Note: the PDK is modified. The flow below ran on IHP SG13G2 with a modified .lib file, in which the cells' delays, pin capacitances and power were randomly rescaled. The results are therefore not those of the original IHP SG13G2. The other PDK files (.lef, .gds, wire RC) are unchanged.

==> src/rtl/spi_pkg.sv <==
// Shared definitions for the SPI register-write link: frame geometry,
// peripheral register map, controller state encoding and frame packing.
package spi_pkg;

  // Frame geometry and command bit meaning
  localparam int         SPI_FRAME_BITS = 16;
  localparam logic       SPI_RW_WRITE   = 1'b1;

  // Register map of the SPI PWM peripheral
  localparam logic [6:0] REG_EN_OUT_7_0  = 7'h00;
  localparam logic [6:0] REG_EN_OUT_15_8 = 7'h01;
  localparam logic [6:0] REG_EN_PWM_7_0  = 7'h02;
  localparam logic [6:0] REG_EN_PWM_15_8 = 7'h03;
  localparam logic [6:0] REG_PWM_DUTY    = 7'h04;

  // Controller state encoding
  typedef enum logic [1:0] {
    ST_IDLE  = 2'd0,
    ST_SHIFT = 2'd1,
    ST_HOLD  = 2'd2,
    ST_GAP   = 2'd3
  } spi_state_e;

  // Pack a request into the on-wire frame, command bit first
  function automatic logic [SPI_FRAME_BITS-1:0] spi_build_frame(
    input logic       rw,
    input logic [6:0] addr,
    input logic [7:0] data
  );
    return {rw, addr, data};
  endfunction

endpackage

==> src/rtl/spi_half_period_timer.sv <==
// Half-period timer: while enabled, emits a one-cycle tick on the last clk
// cycle of every CLK_DIV-cycle window; disabling it clears the count so the
// next enable starts a fresh window.
module spi_half_period_timer #(
  parameter int CLK_DIV = 4
) (
  input  logic clk,
  input  logic rst_n,
  input  logic en,
  output logic tick
);

  localparam int            CW   = $clog2(CLK_DIV) + 1;
  localparam logic [CW-1:0] LAST = CW'(CLK_DIV - 1);

  logic [CW-1:0] cnt_q;
  logic [CW-1:0] cnt_d;

  // Next count and tick: wrap on the last cycle of a window, clear when idle
  always_comb begin
    cnt_d = '0;
    tick  = 1'b0;
    if (en) begin
      if (cnt_q == LAST) begin
        tick  = 1'b1;
        cnt_d = '0;
      end else begin
        cnt_d = cnt_q + 1'b1;
      end
    end else begin
      cnt_d = '0;
    end
  end

  // Count register
  always_ff @(posedge clk or negedge rst_n) begin
    if (!rst_n) begin
      cnt_q <= '0;
    end else begin
      cnt_q <= cnt_d;
    end
  end

endmodule

==> src/rtl/spi_controller_tx.sv <==
// SPI mode-0 transmit controller: accepts {rw, addr, wdata} on start&&ready,
// shifts the 16-bit frame out MSB first, holds nCS for one half-period after
// the last falling edge, keeps nCS high for one more half-period, then pulses
// done and returns to idle. All pin-facing outputs come straight from flops.
module spi_controller_tx
  import spi_pkg::*;
#(
  parameter int CLK_DIV    = 4,
  parameter int FRAME_BITS = SPI_FRAME_BITS
) (
  input  logic       clk,
  input  logic       rst_n,
  input  logic       start,
  input  logic       rw,
  input  logic [6:0] addr,
  input  logic [7:0] wdata,
  output logic       ready,
  output logic       busy,
  output logic       done,
  output logic       sclk,
  output logic       ncs,
  output logic       copi
);

  localparam logic [3:0] LAST_BIT = 4'(FRAME_BITS - 1);

  spi_state_e            state_q,   state_d;
  logic [FRAME_BITS-1:0] shreg_q,   shreg_d;
  logic [3:0]            bit_cnt_q, bit_cnt_d;
  logic                  phase_q,   phase_d;
  logic                  ready_q,   ready_d;
  logic                  busy_q,    busy_d;
  logic                  done_q,    done_d;
  logic                  sclk_q,    sclk_d;
  logic                  ncs_q,     ncs_d;
  logic                  copi_q,    copi_d;

  logic [FRAME_BITS-1:0] frame_s;
  logic                  timer_en_s;
  logic                  tick_s;

  assign frame_s    = spi_build_frame(rw, addr, wdata);
  assign timer_en_s = (state_q != ST_IDLE);

  spi_half_period_timer #(
    .CLK_DIV(CLK_DIV)
  ) u_timer (
    .clk  (clk),
    .rst_n(rst_n),
    .en   (timer_en_s),
    .tick (tick_s)
  );

  // Next-state and next-output logic; every half-period boundary is a tick
  always_comb begin
    state_d   = state_q;
    shreg_d   = shreg_q;
    bit_cnt_d = bit_cnt_q;
    phase_d   = phase_q;
    ready_d   = ready_q;
    busy_d    = busy_q;
    done_d    = 1'b0;
    sclk_d    = sclk_q;
    ncs_d     = ncs_q;
    copi_d    = copi_q;

    case (state_q)
      ST_IDLE: begin
        ready_d   = 1'b1;
        busy_d    = 1'b0;
        sclk_d    = 1'b0;
        ncs_d     = 1'b1;
        copi_d    = 1'b0;
        bit_cnt_d = 4'd0;
        phase_d   = 1'b0;
        if (start && ready_q) begin
          // MSB goes out with the nCS assertion; shreg keeps the rest, left-aligned
          copi_d  = frame_s[FRAME_BITS-1];
          shreg_d = {frame_s[FRAME_BITS-2:0], 1'b0};
          ncs_d   = 1'b0;
          ready_d = 1'b0;
          busy_d  = 1'b1;
          state_d = ST_SHIFT;
        end else begin
          state_d = ST_IDLE;
        end
      end

      ST_SHIFT: begin
        if (tick_s) begin
          if (!phase_q) begin
            // End of low half: rising edge, receiver samples copi here
            sclk_d  = 1'b1;
            phase_d = 1'b1;
          end else begin
            // End of high half: falling edge, advance or finish the frame
            sclk_d  = 1'b0;
            phase_d = 1'b0;
            if (bit_cnt_q == LAST_BIT) begin
              copi_d  = 1'b0;
              shreg_d = '0;
              state_d = ST_HOLD;
            end else begin
              copi_d    = shreg_q[FRAME_BITS-1];
              shreg_d   = {shreg_q[FRAME_BITS-2:0], 1'b0};
              bit_cnt_d = bit_cnt_q + 4'd1;
            end
          end
        end else begin
          state_d = ST_SHIFT;
        end
      end

      ST_HOLD: begin
        if (tick_s) begin
          ncs_d   = 1'b1;
          state_d = ST_GAP;
        end else begin
          state_d = ST_HOLD;
        end
      end

      ST_GAP: begin
        if (tick_s) begin
          done_d    = 1'b1;
          ready_d   = 1'b1;
          busy_d    = 1'b0;
          bit_cnt_d = 4'd0;
          state_d   = ST_IDLE;
        end else begin
          state_d = ST_GAP;
        end
      end

      default: begin
        state_d   = ST_IDLE;
        shreg_d   = '0;
        bit_cnt_d = 4'd0;
        phase_d   = 1'b0;
        ready_d   = 1'b1;
        busy_d    = 1'b0;
        sclk_d    = 1'b0;
        ncs_d     = 1'b1;
        copi_d    = 1'b0;
      end
    endcase
  end

  // State, datapath and output registers; reset releases the bus at once
  always_ff @(posedge clk or negedge rst_n) begin
    if (!rst_n) begin
      state_q   <= ST_IDLE;
      shreg_q   <= '0;
      bit_cnt_q <= 4'd0;
      phase_q   <= 1'b0;
      ready_q   <= 1'b1;
      busy_q    <= 1'b0;
      done_q    <= 1'b0;
      sclk_q    <= 1'b0;
      ncs_q     <= 1'b1;
      copi_q    <= 1'b0;
    end else begin
      state_q   <= state_d;
      shreg_q   <= shreg_d;
      bit_cnt_q <= bit_cnt_d;
      phase_q   <= phase_d;
      ready_q   <= ready_d;
      busy_q    <= busy_d;
      done_q    <= done_d;
      sclk_q    <= sclk_d;
      ncs_q     <= ncs_d;
      copi_q    <= copi_d;
    end
  end

  assign ready = ready_q;
  assign busy  = busy_q;
  assign done  = done_q;
  assign sclk  = sclk_q;
  assign ncs   = ncs_q;
  assign copi  = copi_q;

endmodule
==> config.mk <==
export PLATFORM = ihp-sg13g2
export DESIGN_NAME = spi_controller_tx
export DESIGN_NICKNAME = d
export VERILOG_FILES = /design/src/rtl/spi_pkg.sv /design/src/rtl/spi_half_period_timer.sv /design/src/rtl/spi_controller_tx.sv
export SDC_FILE = /design/constraint.sdc
export NUM_CORES = 1
export LEC_CHECK = 0
export ABC_CLOCK_PERIOD_IN_PS = 2330
export BUFFER_PORTS_ARGS = -buffer_cell sg13g2_buf_2
export CORE_UTILIZATION = 53
export DETAILED_ROUTE_END_ITERATION = 10
export LIB_FILES = /design/modified/sg13g2_stdcell_typ_1p20V_25C.lib
export PLACE_DENSITY = 0.81
export SYNTH_ARGS = -nofsm -noshare
export SYNTH_HDL_FRONTEND = slang
export SYNTH_SLANG_ARGS = --single-unit
==> constraint.sdc <==
create_clock -name clk -period 2.33 [get_ports clk]
set_input_delay 0.466 -clock clk [delete_from_list [all_inputs] [get_ports clk]]
set_output_delay 0.466 -clock clk [all_outputs]
set_load 0.03 [all_outputs]
==> ihp-sg13g2_excerpts/config.mk <==
# Excerpt of ihp-sg13g2/config.mk
# A value set with ?= is a default, which the design's own settings replace.
export DONT_USE_CELLS += \
sg13g2_lgcp_1 \
sg13g2_sighold \
sg13g2_slgcp_1 \
sg13g2_dfrbp_2
export IO_PLACER_V ?= Metal2
export IO_PLACER_H ?= Metal3
export MIN_ROUTING_LAYER    ?= Metal2
export MAX_ROUTING_LAYER    ?= Metal5
==> ihp-sg13g2_excerpts/tech.lef <==
# Excerpt of ihp-sg13g2/lef/sg13g2_tech.lef
LAYER Metal2
  TYPE ROUTING ;
  DIRECTION VERTICAL ;
  PITCH 0.48 ;
  WIDTH 0.20 ;
END Metal2
LAYER Metal3
  TYPE ROUTING ;
  DIRECTION HORIZONTAL ;
  PITCH 0.42 ;
  WIDTH 0.20 ;
END Metal3
LAYER Metal4
  TYPE ROUTING ;
  DIRECTION VERTICAL ;
  PITCH 0.48 ;
  WIDTH 0.20 ;
END Metal4
LAYER Metal5
  TYPE ROUTING ;
  DIRECTION HORIZONTAL ;
  PITCH 0.42 ;
  WIDTH 0.20 ;
END Metal5
# Excerpt of ihp-sg13g2/lef/sg13g2_stdcell.lef
SITE CoreSite
  CLASS CORE ;
  SIZE 0.48 BY 3.78 ;
END CoreSite
==> ihp-sg13g2_excerpts/setRC.tcl <==
# Excerpt of ihp-sg13g2/setRC.tcl
# kohm/um and pF/um, for estimates until the routed wires are extracted.
set_layer_rc -layer Metal2 -resistance 2.53519E-03 -capacitance 1.69121E-04
set_layer_rc -layer Metal3 -resistance 1.54329E-03 -capacitance 1.82832E-04
set_layer_rc -layer Metal4 -resistance 6.31424E-04 -capacitance 1.66454E-04
set_layer_rc -layer Metal5 -resistance 6.84051E-04 -capacitance 8.57431E-05
set_wire_rc -signal -resistance 2.07259E-03 -capacitance 1.73072E-04
set_wire_rc -clock -resistance 2.48603E-03 -capacitance 1.44812E-04
==> ihp-sg13g2_excerpts/modified/cells.lib <==
/* modified .lib: these are not the original PDK's values */
/* Excerpt of the modified library that the flow read. It holds, for a selection of cell families,
   the type with the most instances after synthesis (run 1). Some cells of the worst setup path
   after layout (run 1) are included. Some of that path's arcs have their delay table, with only the
   index points near the path's slews and loads. Further tables are examples, with their first few
   index points only. Everything else is left out. */
/* /design/modified/sg13g2_stdcell_typ_1p20V_25C.lib (modified) */
library (sg13g2_stdcell_typ_1p20V_25C) {
  delay_model : table_lookup;
  capacitive_load_unit (1,pf);
  leakage_power_unit : "1pW";
  time_unit : "1ns";
  voltage_unit : "1V";
  input_threshold_pct_fall : 50;
  input_threshold_pct_rise : 50;
  nom_voltage : 1.2;
  output_threshold_pct_fall : 50;
  output_threshold_pct_rise : 50;
  slew_lower_threshold_pct_fall : 20;
  slew_lower_threshold_pct_rise : 20;
  slew_upper_threshold_pct_fall : 80;
  slew_upper_threshold_pct_rise : 80;
  power_lut_template (POWER_7x7ds1) {
    variable_1 : input_transition_time;
    variable_2 : total_output_net_capacitance;
  }
  lu_table_template (TIMING_DELAY_7x7ds1) {
    variable_1 : input_net_transition;
    variable_2 : total_output_net_capacitance;
  }
  power_lut_template (passive_POWER_7x1ds1) {
    variable_1 : input_transition_time;
  }
  cell (sg13g2_a21o_1) {
    area : 12.7008;
    cell_leakage_power : 172.543;
    pin (X) {
      direction : "output";
      function : "((A1*A2)+B1)";
      timing () {
        related_pin : "A1";
        timing_sense : positive_unate;
        timing_type : combinational;
        cell_rise (TIMING_DELAY_7x7ds1) {
          index_1 ("0.0186, 0.0966");
          index_2 ("0.001, 0.0234");
          values ( \
            "0.11873, 0.222646", \
            "0.171465, 0.275565" \
          );
        }
      }
    }
    pin (A1) {
      direction : "input";
      capacitance : 0.00201101;
    }
    pin (A2) {
      direction : "input";
      capacitance : 0.00207743;
    }
    pin (B1) {
      direction : "input";
      capacitance : 0.00194741;
    }
  }
  cell (sg13g2_and2_1) {
    area : 9.072;
    cell_leakage_power : 169.26;
    pin (X) {
      direction : "output";
      function : "(A*B)";
      timing () {
        related_pin : "A";
        timing_sense : positive_unate;
        timing_type : combinational;
        cell_rise (TIMING_DELAY_7x7ds1) {
          index_1 ("0.0186, 0.0966");
          index_2 ("0.001, 0.0234, 0.039");
          values ( \
            "0.119335, 0.243148, 0.321813", \
            "0.177277, 0.302841, 0.38137" \
          );
        }
      }
    }
    pin (A) {
      direction : "input";
      capacitance : 0.00233916;
    }
    pin (B) {
      direction : "input";
      capacitance : 0.00233323;
    }
  }
  cell (sg13g2_buf_1) {
    area : 7.2576;
    cell_leakage_power : 187.539;
    pin (X) {
      direction : "output";
      function : "A";
      timing () {
        related_pin : "A";
        timing_sense : positive_unate;
        timing_type : combinational;
        cell_fall (TIMING_DELAY_7x7ds1) {
          index_1 ("0.0186, 0.0966, 0.174, 0.3294, 0.6408, 1.263");
          index_2 ("0.001, 0.0234");
          values ( \
            "0.0727237, 0.14889", \
            "0.117964, 0.196148", \
            "0.145481, 0.22558", \
            "0.183161, 0.268533", \
            "0.232765, 0.327435", \
            "0.292981, 0.404212" \
          );
        }
      }
    }
    pin (A) {
      direction : "input";
      capacitance : 0.00219549;
    }
  }
  cell (sg13g2_dfrbpq_1) {
    area : 48.9888;
    cell_leakage_power : 750.459;
    pin (Q) {
      direction : "output";
      function : "IQ";
      timing () {
        related_pin : "CLK";
        timing_sense : non_unate;
        timing_type : rising_edge;
        cell_rise (TIMING_DELAY_7x7ds1) {
          index_1 ("0.0186, 0.0966");
          index_2 ("0.001, 0.0234, 0.039");
          values ( \
            "0.281362, 0.398801, 0.47677", \
            "0.348989, 0.467464, 0.545641" \
          );
        }
      }
    }
    pin (CLK) {
      direction : "input";
      capacitance : 0.00274198;
      internal_power () {
        rise_power (passive_POWER_7x1ds1) {
          index_1 ("0.0186, 0.0966");
          values ( \
            "0.00817463, 0.00788877" \
          );
        }
      }
    }
    pin (D) {
      direction : "input";
      capacitance : 0.00140542;
    }
    pin (RESET_B) {
      direction : "input";
      capacitance : 0.00503579;
    }
    ff (IQ,IQN) {
      clear : "RESET_B'";
      clocked_on : "CLK";
      next_state : "D";
    }
  }
  cell (sg13g2_inv_1) {
    area : 5.4432;
    cell_leakage_power : 105.845;
    pin (Y) {
      direction : "output";
      function : "!(A)";
      timing () {
        related_pin : "A";
        timing_sense : negative_unate;
        timing_type : combinational;
        cell_rise (TIMING_DELAY_7x7ds1) {
          index_1 ("0.0186, 0.0966, 0.174");
          index_2 ("0.001, 0.0234, 0.039");
          values ( \
            "0.0329035, 0.135835, 0.205019", \
            "0.0637334, 0.203806, 0.275747", \
            "0.0791349, 0.257648, 0.337979" \
          );
        }
      }
    }
    pin (A) {
      direction : "input";
      capacitance : 0.00206456;
    }
  }
  cell (sg13g2_mux2_1) {
    area : 18.144;
    cell_leakage_power : 290.68;
    pin (X) {
      direction : "output";
      function : "(!S*A0)+(S*A1)";
      timing () {
        related_pin : "A0";
        timing_sense : positive_unate;
        timing_type : combinational;
        cell_rise (TIMING_DELAY_7x7ds1) {
          index_1 ("0.0186, 0.0966");
          index_2 ("0.001, 0.0234, 0.039");
          values ( \
            "0.109645, 0.207655, 0.269261", \
            "0.158932, 0.257404, 0.319144" \
          );
        }
      }
      internal_power () {
        related_pin : "S";
        rise_power (POWER_7x7ds1) {
          index_1 ("0.0186, 0.0966");
          index_2 ("0.001, 0.0234, 0.039");
          values ( \
            "0.0100752, 0.0104977, 0.0105282", \
            "0.00997383, 0.0103749, 0.0104397" \
          );
        }
      }
    }
    pin (A0) {
      direction : "input";
      capacitance : 0.00247469;
    }
    pin (A1) {
      direction : "input";
      capacitance : 0.0025673;
    }
    pin (S) {
      direction : "input";
      capacitance : 0.00449478;
    }
  }
  cell (sg13g2_nand2b_1) {
    area : 9.072;
    pin (Y) {
      direction : "output";
      function : "!(!A_N*B)";
      timing () {
        related_pin : "A_N";
        timing_sense : positive_unate;
        timing_type : combinational;
        cell_rise (TIMING_DELAY_7x7ds1) {
          index_1 ("0.174, 0.3294");
          index_2 ("0.001, 0.0234, 0.039");
          values ( \
            "0.194849, 0.316815, 0.396674", \
            "0.249087, 0.375152, 0.45485" \
          );
        }
      }
    }
    pin (A_N) {
      direction : "input";
      capacitance : 0.00215249;
    }
    pin (B) {
      direction : "input";
      capacitance : 0.00290436;
    }
  }
  cell (sg13g2_nand3_1) {
    area : 9.072;
    cell_leakage_power : 100.263;
    pin (Y) {
      direction : "output";
      function : "!(A*B*C)";
    }
    pin (A) {
      direction : "input";
      capacitance : 0.00276458;
    }
    pin (B) {
      direction : "input";
      capacitance : 0.00288911;
    }
    pin (C) {
      direction : "input";
      capacitance : 0.00286;
    }
  }
  cell (sg13g2_nor2_1) {
    area : 7.2576;
    cell_leakage_power : 149.262;
    pin (Y) {
      direction : "output";
      function : "!(A+B)";
      timing () {
        related_pin : "A";
        timing_sense : negative_unate;
        timing_type : combinational;
        cell_rise (TIMING_DELAY_7x7ds1) {
          index_1 ("0.0186, 0.0966");
          index_2 ("0.001, 0.0234, 0.039");
          values ( \
            "0.0562102, 0.231709, 0.352013", \
            "0.0879182, 0.273414, 0.394122" \
          );
        }
      }
    }
    pin (A) {
      direction : "input";
      capacitance : 0.00276702;
    }
    pin (B) {
      direction : "input";
      capacitance : 0.00265634;
    }
  }
  cell (sg13g2_o21ai_1) {
    area : 9.072;
    cell_leakage_power : 125.374;
    pin (Y) {
      direction : "output";
      function : "!((A1+A2)*B1)";
      timing () {
        related_pin : "A1";
        timing_sense : negative_unate;
        timing_type : combinational;
        cell_rise (TIMING_DELAY_7x7ds1) {
          index_1 ("0.0186, 0.0966");
          index_2 ("0.001, 0.0234, 0.039");
          values ( \
            "0.118309, 0.39582, 0.585842", \
            "0.168766, 0.453177, 0.643699" \
          );
        }
      }
      internal_power () {
        related_pin : "B1";
        rise_power (POWER_7x7ds1) {
          index_1 ("0.0186, 0.0966, 0.174");
          index_2 ("0.001, 0.0234, 0.039");
          values ( \
            "0.00181245, 0.00236207, 0.00235391", \
            "0.00164831, 0.00210947, 0.00215118", \
            "0.001807, 0.00195466, 0.00210059" \
          );
        }
      }
    }
    pin (A1) {
      direction : "input";
      capacitance : 0.00246123;
    }
    pin (A2) {
      direction : "input";
      capacitance : 0.00243864;
    }
    pin (B1) {
      direction : "input";
      capacitance : 0.00234303;
    }
  }
  cell (sg13g2_or2_1) {
    area : 9.072;
    cell_leakage_power : 117.193;
    pin (X) {
      direction : "output";
      function : "(A+B)";
      timing () {
        related_pin : "A";
        timing_sense : positive_unate;
        timing_type : combinational;
        cell_rise (TIMING_DELAY_7x7ds1) {
          index_1 ("0.0186, 0.0966, 0.174");
          index_2 ("0.001, 0.0234");
          values ( \
            "0.0975144, 0.21165", \
            "0.161808, 0.276848", \
            "0.20327, 0.319815" \
          );
        }
      }
    }
    pin (A) {
      direction : "input";
      capacitance : 0.00192563;
    }
    pin (B) {
      direction : "input";
      capacitance : 0.00179175;
    }
  }
  cell (sg13g2_xnor2_1) {
    area : 14.5152;
    cell_leakage_power : 249.302;
    pin (Y) {
      direction : "output";
      function : "!(A^B)";
      timing () {
        related_pin : "A";
        timing_sense : non_unate;
        timing_type : combinational;
        cell_rise (TIMING_DELAY_7x7ds1) {
          index_1 ("0.0186, 0.0966");
          index_2 ("0.001, 0.0234");
          values ( \
            "0.0908415, 0.311313", \
            "0.136836, 0.365034" \
          );
        }
      }
    }
    pin (A) {
      direction : "input";
      capacitance : 0.00416012;
    }
    pin (B) {
      direction : "input";
      capacitance : 0.00376535;
    }
  }
}
Results with the modified .lib:
==> Use of the excerpt's cells after synthesis (run 1) <==
{ "synth_cells_by_type": {"columns": ["lib_cell", "count", "total_area_um2"], "rows": [
  ["dfrbpq_1", 30, 1469.7],
  ["o21ai_1", 19, 172.4],
  ["inv_1", 17, 92.5],
  ["mux2_1", 15, 272.2],
  ["nand3_1", 14, 127.0],
  ["nor2_1", 10, 72.6],
  ["a21o_1", 7, 88.9],
  ["nand2b_1", 5, 45.4],
  ["buf_1", 4, 29.0],
  ["and2_1", 2, 18.1],
  ["xnor2_1", 1, 14.5],
  ["or2_1", 1, 9.1],
  ["types not in the excerpt (14)", 40, 406.4],
  ["total", 165, 2817.7]
]} }

==> Slew, load and delay along the final worst setup path (run 1) <==
With extracted wires. A load is pins plus wire; the timer also models wire resistance, so a delay can differ from the table's value at that load.
{ "layout_path_start": {"kind": "flip-flop to flip-flop", "launch_clock_arrival_ns": 0.3076} }
{ "layout_path_arcs": {"columns": ["lib_cell", "arc", "edges", "wire_delay_in_ns", "in_slew_ns", "load_pF", "cell_delay_ns"], "rows": [
  ["dfrbpq_1", "CLK -> Q", "rise -> rise", 0.0000, 0.0469, 0.0146, 0.3776],
  ["nand3b_1", "B -> Y", "rise -> fall", 0.0001, 0.1220, 0.0260, 0.4604],
  ["buf_1", "A -> X", "fall -> fall", 0.0001, 0.4301, 0.0196, 0.2726],
  ["buf_1", "A -> X", "fall -> fall", 0.0001, 0.1066, 0.0166, 0.1762],
  ["o21ai_1", "A1 -> Y", "fall -> rise", 0.0001, 0.0843, 0.0105, 0.2814],
  ["nand2b_1", "A_N -> Y", "rise -> rise", 0.0001, 0.2534, 0.0030, 0.2334],
  ["o21ai_1", "B1 -> Y", "rise -> fall", 0.0000, 0.0744, 0.0022, 0.0909]
]} }
{ "layout_capture": {"arrival_ns": 2.2006, "required_time_ns": 2.4168, "slack_ns": 0.2162} }

Results with the modified .lib:
==> results of run 1 <==
flip-flops by register name, indices dropped and copies added, names as in the netlist:
| register | count |
|---|---|
| shreg_q | 15 |
| bit_cnt_q | 4 |
| u_timer.cnt_q | 3 |
| state_q | 2 |
| busy | 1 |
| copi | 1 |
| done | 1 |
| ncs | 1 |
| ready | 1 |
| sclk | 1 |
cells in the final DEF, fill, tap and decap left out, types with 2 or more instances in the layout:
cell	count
inv_1	17
nand3b_1	2
mux2_1	15
nand2_1	7
a21o_1	7
and2_1	2
o21ai_1	19
a21oi_1	7
dfrbpq_1	30
buf_2	29
buf_1	12
nor2_1	10
nand2b_1	5
a221oi_1	2
nand3_1	14
nand4_1	3
nor3_1	2
a22oi_1	2
nor2b_1	6
nor4_1	2
buf_4	9
through the flow:
step           instance area [um^2]  utilization (%)  setup WS, ns
4_1_cts                        3219            65.27        0.2782
3_3_place_gp                   3070            62.25        0.3705
5_1_grt                        3219            65.27       0.02249
2_1_floorplan                  2818                -        0.6506
6_report                       3219            65.27        0.2162
3_5_place_dp                   3070            62.25        0.2909
worst max-delay path, delay by kind of cell (launching register included):
family          cells  cell delay [ns]
compound gates      2             0.37
buf+inv             2             0.45
flops               1             0.38
simple gates        2             0.69
logic make-up after synthesis:
| logic type | Yosys count | synth area share, % |
|---|---|---|
| simple gates | 56 | 17.71 |
| compound gates | 38 | 13.84 |
| flops | 30 | 52.16 |
| buf+inv | 25 | 6.117 |
| mux | 15 | 9.659 |
| xor+xnor | 1 | 0.5151 |
routing by layer:
| layer | vias to the layer above | global-route usage [%] | part of all wire, % |
|---|---|---|---|
| Metal5 | - | 0 | 0 |
| Metal3 | 27 | 9.822 | 44 |
| Metal2 | 582 | 15.80 | 52 |
| Metal1 | 678 | - | - |
| Metal4 | 0 | 0.3812 | 3.4 |
final cells by class:
type / instances / area, um^2
clock buffers: 11 / 148.8
fillers: 246 / 1713
inverters: 17 / 92.53
multi-input cells: 110 / 1176
flip-flops and latches: 30 / 1470
repair buffers: 39 / 332.0
power by group through the flow:
stage | Sequential [mW] | Clock (mW) | Combinational, mW
floorplan | 0.512 | 0 | 0.0122
global placement | 0.512 | 0 | 0.0327
detailed placement | 0.512 | 0 | 0.0337
CTS | 0.505 | 0.288 | 0.0338
global route | 0.506 | 0.310 | 0.0372
finish | 0.505 | 0.282 | 0.0335
how the worst max path moves through the flow:
stage	from	end	depth (start not counted)
final	u_timer.cnt_q[0]$_DFF_PN0_	shreg_q[1]$_DFFE_PN0P_	6
after global routing	u_timer.cnt_q[0]$_DFF_PN0_	shreg_q[1]$_DFFE_PN0P_	6
after CTS	u_timer.cnt_q[0]$_DFF_PN0_	shreg_q[1]$_DFFE_PN0P_	6
after detailed placement	u_timer.cnt_q[0]$_DFF_PN0_	shreg_q[1]$_DFFE_PN0P_	6
after global placement	u_timer.cnt_q[0]$_DFF_PN0_	shreg_q[1]$_DFFE_PN0P_	6
after floorplan	bit_cnt_q[0]$_DFFE_PN0P_	state_q[0]$_DFFE_PN0P_	4
==> results.cfg, run 1 <==
[job]
drv_cap = 0

[pwr]
internal_power_mw = 0.6882
leakage_nw = 212.2
combinationalPowerShare_pct = 4.1
power_switching_share_pct = 16.14
clkPwrFrac_pct = 34.4
finalPower_mw = 0.8209
seq_power_share_pct = 61.6
peakVddDrop_uv = 2973
switchingPower_mw = 0.1325
powerDensity_nw_per_um2 = 255.0

[worst_setup_path]
worst_path_max_delay_cell = nand3b_1
crit_chain = nand3b_1 -> buf_1 -> buf_1 -> o21ai_1 -> nand2b_1 -> o21ai_1
worst_r2r_endpoint = shreg_q[1]$_DFFE_PN0P_
path_max_fanout = 6
crit_required_ns = 2.42
crit_type = register to register
r2r_slack_ns = 0.22
critPathCaptureType = register
slowest_delay_ns = 0.46
r2r_start = u_timer.cnt_q[0]$_DFF_PN0_
ff2ff_path_depth = 6
arrival_ns = 2.20
crit_path_start_kind = register

[timing]
whs_ns = 0.4909
fin_skew_ns = 0.004362
fmax_ghz = 0.4731
final-setup-viol-count = 0
slew_headroom_pct = 82.85
timing.final.crit_share_pct = 90.72
totalNegativeSetupSlack_ns = 0
rsz0062_at_grt = false
drv_fanout = 0
worst_pin_slew_ns = 0.4301
hold_viol_final = 0
period_minus_slack_ns = 2.114
drv_slew = 0

[clock_tree]
ctsHoldBuffers = 0
cts_resized = 0
clkTransAtPathRegs_ns = 0.05
cts_tree = built
h-tree-depth = 3
cts_sinks = 30
cts_setup_buffers = 0
clockBufferDepth = 2
cts-buffers-inserted = 9
clock_latency_ns = 0.31
clockRootBuffer = buf_4

[detailed_routing]
drt-pass1-iter-count = 4
wl_per_cell_um = 23.12
antenna_left = 0
wl_metal2_um = 2501
wl_metal4_um = 163
drc = 0
wl_um = 4786
dr_wl_metal3_um = 2121
routed_via_density = 6.217
route.vias.total = 1287
drtIter0Drc = 72

[die]
fp-row-count = 18
io_pins = 25
die_x_um = 107.9
dieArea_um2 = 11650
core-area_um2 = 4932
fp.dieH_um = 107.9
nWellTaps = 0
initial_core_util_pct = 57.14

[worst_hold_path]
whs_path_depth = 3
hold_path.class = primary input to register
hp-start = rw
min_to = copi$_DFFE_PN0P_

[synth]
synth_commonest_cells = dfrbpq_1, o21ai_1, inv_1, mux2_1, nand3_1
ys.flop_type = dfrbpq_1
synth_largest_area_cell = dfrbpq_1
netlist_instances = 165
avgSynthCellArea_um2 = 17.08
ys_types = 26
yosys-top-cells-area = dfrbpq_1, mux2_1, o21ai_1
yosysMostFrequentCell = dfrbpq_1
ys_seq_elements = 30
yosysWarningCount = 1
synth_fp_nets = 184
synth_top_area_share_pct = 52.16
synth_area_um2 = 2818
ys_seq_area_share_pct = 52.16

[grt]
grt_pass1_wl_um = 7876
antenna_found_initial = 0
grt_max_degree = 9
grt_overflow_total = 0
track_usage_pct = 6.310
grt_pass1_vias = 1345

[layout]
layout-drive-gt1-share_pct = 19.32
final_net_count = 226
stdcell_count = 207
diodes = 0
areaGrowthSynthToFinish_pct = 14.23

[placed_design]
gp_congestion = 0.4719
dp_cells = 196
numPortBuffers = 24
dp.final_hpwl_um = 3675

[outcome]
run_status = complete, no violations
(Power assumes the default switching activity.)
==> run 2, diff against run 1 <==
--- a/config.mk
+++ b/config.mk
@@ -5,12 +5,13 @@
 export SDC_FILE = /design/constraint.sdc
 export NUM_CORES = 1
 export LEC_CHECK = 0
-export ABC_CLOCK_PERIOD_IN_PS = 2330
+export ABC_CLOCK_PERIOD_IN_PS = 1850
 export BUFFER_PORTS_ARGS = -buffer_cell sg13g2_buf_2
-export CORE_UTILIZATION = 53
+export CORE_UTILIZATION = 51
 export DETAILED_ROUTE_END_ITERATION = 10
 export LIB_FILES = /design/modified/sg13g2_stdcell_typ_1p20V_25C.lib
 export PLACE_DENSITY = 0.81
+export SLEW_MARGIN = 30
 export SYNTH_ARGS = -nofsm -noshare
 export SYNTH_HDL_FRONTEND = slang
 export SYNTH_SLANG_ARGS = --single-unit
==> constraint.sdc (replaced) <==
create_clock -name clk -period 1.85 [get_ports clk]
set_input_delay 0.37 -clock clk [delete_from_list [all_inputs] [get_ports clk]]
set_output_delay 0.37 -clock clk [all_outputs]
set_load 0.03 [all_outputs]
Results with the modified .lib:
==> run 2 against run 1 <==
  * Sequential power is 26% higher
  * Via count is 4.5% higher
  * Sequential cell count stayed put
  * Largest power group unchanged
  * Largest cell class unchanged
  * Global-route usage hardly changed
  * Clock skew is 0.0013 ns higher
  * Combinational power is 31% higher
  * Maximum frequency is 20% higher
  * Cell area is 4.2% higher
  * Worst setup slack worse by 0.13 ns
  * Hold slack worse by 0.091 ns
  * Core utilization is 2.1 points lower
==> results.cfg, run 2 (synthesized netlist as in run 1, its figures left out) <==
[outcome]
run_status = complete, no violations

[detailed_routing]
wl_um = 5023
antenna_left = 0
wl_per_cell_um = 22.73
drc = 0
drt-pass1-iter-count = 4
routed_via_density = 6.086
route.vias.total = 1345
drtIter0Drc = 72

[timing]
drv_slew = 0
slew_headroom_pct = 87.25
fin_skew_ns = 0.005690
worst_pin_slew_ns = 0.3198
hold_viol_final = 0
final-setup-viol-count = 0
drv_fanout = 0
whs_ns = 0.3996
postLayoutSetupSlackWorst_ns = 0.09057
period_minus_slack_ns = 1.759
fmax_ghz = 0.5684
timing.final.crit_share_pct = 95.10

[pwr]
peakVddDrop_uv = 1953
switchingPower_mw = 0.1707
combinationalPowerShare_pct = 4.2
internal_power_mw = 0.8676
power_switching_share_pct = 16.44
leakage_nw = 243.3
powerDensity_nw_per_um2 = 309.6
clkPwrFrac_pct = 34.5
seq_power_share_pct = 61.3

[die]
dieArea_um2 = 11950
core-area_um2 = 5309
die_x_um = 109.3
fp-row-count = 19
io_pins = 25
fp.dieH_um = 109.3
nWellTaps = 0
initial_core_util_pct = 53.08

[placed_design]
gp_congestion = 0.4774
dp.final_hpwl_um = 3842
dp_cells = 209
numPortBuffers = 24
pre_cts_ws_ns = 0.1362

[layout]
final_net_count = 240
largest_register = shreg_q
seq_area_um2 = 1471
areaGrowthSynthToFinish_pct = 19.06
largest_register_ffs = 15
n_fill_cell = 257
stdcell_count = 221
top_regs = shreg_q (15), bit_cnt_q (4), u_timer.cnt_q (3)
layout-drive-gt1-share_pct = 20.81
diodes = 0
layout_common_cells = dfrbpq_1, buf_2, buf_1
multi_input_area_um2 = 1187

[worst_hold_path]
whs_path_depth = 3
min_to = copi$_DFFE_PN0P_
hold_path.class = primary input to register
hp-start = rw

[clock_tree]
cts_tree = built
clockRootBuffer = buf_4
clockBufferDepth = 2
cts_sinks = 30
cts-buffers-inserted = 9
h-tree-depth = 3
clock_latency_ns = 0.31
clkTransAtPathRegs_ns = 0.05

[grt]
antenna_found_initial = 0
grt_max_degree = 9
grt_overflow_total = 0
track_usage_pct = 6.309
grt_pass1_vias = 1435
grt_pass1_wl_um = 8344

[worst_setup_path]
arrival_ns = 1.79
r2r_slack_ns = 0.09
r2r_start = u_timer.cnt_q[0]$_DFF_PN0_
crit_required_ns = 1.88
worst_r2r_endpoint = bit_cnt_q[1]$_DFFE_PN0P_
path_max_fanout = 8
crit_path_start_kind = register
crit_type = register to register
ff2ff_path_depth = 6
critPathCaptureType = register

[job]
drv_cap = 0
[run 2: final cells by class]
class	count	share of cell area [%]
Inverter	17	2.758
Sequential cell	30	43.86
Timing Repair Buffer	53	13.57
Multi-Input combinational cell	110	35.37
Clock buffer	11	4.435
[run 2: worst max-delay path, stage by stage (launching register included)]
cell and delay, ns:
dfrbpq_1 0.40, nand3b_1 0.23, buf_4 0.20, buf_1 0.19, nor4_1 0.25, a21oi_1 0.10
o21ai_1 0.11
[run 2: metrics by stage]
step | util (%) | setup TNS (ns) | instance area (um^2) | total power, mW
after floorplan | - | 0 | 2818 | 0.6604
after global placement | 59.74 | 0 | 3172 | 0.6869
after detailed placement | 59.74 | 0 | 3172 | 0.6891
after CTS | 62.54 | 0 | 3320 | 1.044
after global routing | 63.19 | -0.006436 | 3355 | 1.076
final | 63.19 | 0 | 3355 | 1.039
[run 2: per-layer routing]
metal / global-route usage, % / share of wire (%) / wire [um] / up-vias
Metal3: 9.418 / 43 / 2174 / 27
Metal4: 0 / 2.4 / 119 / 0
Metal2: 16.83 / 54 / 2729 / 614
Metal1: - / - / - / 704
Metal5: 0 / 0 / 0 / -
[run 2: repair_timing]
action,in CTS,in global routing
setup endpoints to repair,0,13
hold buffers,0,0
setup buffers,0,1
gates resized for setup,0,7
[run 2: power groups by stage]
stage	combinational, mW	sequential (mW)	clock, mW
2_1_floorplan	0.0153	0.645	0
3_3_place_gp	0.0424	0.645	0
3_5_place_dp	0.0440	0.645	0
4_1_cts	0.0442	0.637	0.363
5_1_grt	0.0484	0.637	0.391
6_report	0.0439	0.637	0.358
[run 2: how the worst max path moves through the flow]
| stage | start | endpoint | slack, ns | cells after the start |
|---|---|---|---|---|
| after floorplan | bit_cnt_q[0]$_DFFE_PN0P_ | state_q[0]$_DFFE_PN0P_ | 0.17 | 4 |
| after global placement | u_timer.cnt_q[0]$_DFF_PN0_ | bit_cnt_q[3]$_DFFE_PN0P_ | 0.20 | 5 |
| after detailed placement | bit_cnt_q[2]$_DFFE_PN0P_ | shreg_q[6]$_DFFE_PN0P_ | 0.14 | 6 |
| after CTS | bit_cnt_q[2]$_DFFE_PN0P_ | state_q[0]$_DFFE_PN0P_ | 0.10 | 5 |
| after global routing | u_timer.cnt_q[0]$_DFF_PN0_ | bit_cnt_q[1]$_DFFE_PN0P_ | -0.004 | 6 |
| final | u_timer.cnt_q[0]$_DFF_PN0_ | bit_cnt_q[1]$_DFFE_PN0P_ | 0.09 | 6 |
==> run 3, diff against run 2 <==
--- a/config.mk
+++ b/config.mk
@@ -7,7 +7,9 @@
 export LEC_CHECK = 0
 export ABC_CLOCK_PERIOD_IN_PS = 1850
 export BUFFER_PORTS_ARGS = -buffer_cell sg13g2_buf_2
-export CORE_UTILIZATION = 51
+export CELL_PAD_IN_SITES_DETAIL_PLACEMENT = 0
+export CELL_PAD_IN_SITES_GLOBAL_PLACEMENT = 1
+export CORE_UTILIZATION = 41
 export DETAILED_ROUTE_END_ITERATION = 10
 export LIB_FILES = /design/modified/sg13g2_stdcell_typ_1p20V_25C.lib
 export PLACE_DENSITY = 0.81
Results with the modified .lib:
==> run 3 against run 2 <==
  * Sequential power barely moved
  * Total power increased by 1.3%
  * Clock-buffer cell count unchanged
  * Cell count decreased by 0.90%
  * Global-route usage down 0.47 points
  * Critical endpoint is now shreg_q[13]$_DFFE_PN0P_
  * Highest routed layer is now Metal5
==> results.cfg, run 3 (synthesized netlist as in run 1, its figures left out) <==
[outcome]
run_status = complete, no violations

[job]
drv_cap = 0

[grt]
track_usage_pct = 5.842
grt_pass1_wl_um = 8834
grt_pass1_vias = 1414
grt_overflow_total = 0
grt_max_degree = 9
antenna_found_initial = 0

[worst_setup_path]
r2r_slack_ns = 0.09
crit_required_ns = 1.96
slowest_delay_ns = 0.39
crit_type = register to register
crit_buf_inv = 1
arrival_ns = 1.87
crit_family = simple AND/OR/NAND/NOR gates
worst_path_max_delay_cell = dfrbpq_2
critPathCaptureType = register
crit_chain = nand4_1 -> buf_2 -> and2_2 -> a21o_1 -> mux2_1
crit_path_start_kind = register
path_max_fanout = 5

[detailed_routing]
wl_um = 5564
routed_via_density = 6.196
route.vias.total = 1357
antenna_left = 0
drc = 0
wl_per_cell_um = 25.41
drt-pass1-iter-count = 4
drtIter0Drc = 115

[pwr]
leakage_nw = 373.4
switchingPower_mw = 0.1837
internal_power_mw = 0.8681
clkPwrFrac_pct = 35.2
power_switching_share_pct = 17.46
seq_power_share_pct = 60.6
powerDensity_nw_per_um2 = 313.8
peakVddDrop_uv = 1257
combinationalPowerShare_pct = 4.2

[layout]
n_fill_cell = 392
largest_register = shreg_q
stdcell_count = 219
postLayoutCoreUtil_pct = 51.16
layout-drive-gt1-share_pct = 23.74
areaGrowthSynthToFinish_pct = 19.00
final_net_count = 238
layout_common_cells = buf_2, dfrbpq_1, o21ai_1
largest_register_ffs = 15
final_common_cell = buf_2
top_regs = shreg_q (15), bit_cnt_q (4), u_timer.cnt_q (3)
final_area_um2 = 3353
diodes = 0

[die]
io_pins = 25
dieArea_um2 = 13900
core-area_um2 = 6554
nWellTaps = 0
fp-row-count = 21
die_x_um = 117.9
initial_core_util_pct = 43.00
fp.dieH_um = 117.9

[placed_design]
gp_congestion = 0.4525
placed_cell_area_um2 = 3123
dp.final_hpwl_um = 4200
dp_cells = 203
numPortBuffers = 24

[clock_tree]
clockBufferDepth = 2
clkTransAtPathRegs_ns = 0.06
cts_sinks = 30
cts_tree = built
cts-buffers-inserted = 9
clock_latency_ns = 0.33
h-tree-depth = 3
clockRootBuffer = buf_4

[worst_hold_path]
hold_path.class = primary input to register

[timing]
drv_slew = 0
hold_viol_final = 0
timing.final.crit_share_pct = 95.17
drv_fanout = 0
totalNegativeSetupSlack_ns = 0
final-setup-viol-count = 0
period_minus_slack_ns = 1.761
worst_pin_slew_ns = 0.3195
fin_skew_ns = 0.01167
slew_headroom_pct = 87.26
fmax_ghz = 0.5680
run 3: cell count changes in the layout (fill, tap and decap cells not counted), sizes merged:
cell  before  now
buf       64   62
run 3: per-layer routing:
layer / global-route usage (%) / vias to the layer above / routed length (um)
Metal2: 15.62 / 634 / 3169
Metal3: 8.638 / 22 / 2313
Metal1: - / 697 / -
Metal5: 0 / - / 12
Metal4: 0 / 4 / 68
run 3: worst paths after layout:
path / endpoint / cells past startpoint / start
worst min-delay path: copi$_DFFE_PN0P_ / 3 / rw
worst max-delay path: shreg_q[13]$_DFFE_PN0P_ / 5 / bit_cnt_q[1]$_DFFE_PN0P_
min in group asynchronous: shreg_q[10]$_DFFE_PN0P_ / 1 / rst_n
worst max register to register: shreg_q[13]$_DFFE_PN0P_ / 5 / bit_cnt_q[1]$_DFFE_PN0P_
max in group asynchronous: shreg_q[8]$_DFFE_PN0P_ / 2 / rst_n
worst min register to register: u_timer.cnt_q[0]$_DFF_PN0_ / 1 / u_timer.cnt_q[0]$_DFF_PN0_
run 3: worst register-to-register path, delay by kind of cell, from the launching register on:
| kind | cells | stage delay, ns |
|---|---|---|
| simple gates | 2 | 0.53 |
| mux | 1 | 0.17 |
| compound gates | 1 | 0.22 |
| flops | 1 | 0.39 |
| buf+inv | 1 | 0.24 |
run 3: layout make-up:
class                           instances  area (um^2)  area share (%)
Sequential cell                        30         1479           44.10
Multi-Input combinational cell        110         1178           35.12
Timing Repair Buffer                   51        455.4           13.58
Clock buffer                           11        148.8           4.437
Inverter                               17        92.53           2.760
run 3: power groups by stage:
stage	logic (mW)	clock network [mW]	registers [mW]
2_1_floorplan	0.0153	0	0.645
3_3_place_gp	0.0429	0	0.645
3_5_place_dp	0.0447	0	0.645
4_1_cts	0.0445	0.374	0.636
5_1_grt	0.0484	0.406	0.637
6_report	0.0440	0.371	0.637
run 3: repair_timing:
item,in CTS,in global routing
hold buffers,0,0
setup endpoints to repair,5,18
setup buffers,0,5
endpoints found under the hold margin,0,0
pin swaps,1,1
resized for setup,1,13
run 3: per-stage QoR:
stage               setup slack (ns)  total power, mW  hold WS (ns)
floorplan                     0.1706           0.6604        0.4749
global placement              0.1226           0.6877        0.4930
detailed placement           0.02520           0.6897        0.5103
CTS                          0.01045            1.055        0.3855
global route              -0.0009062            1.092        0.3591
finish                       0.08931            1.052        0.3887
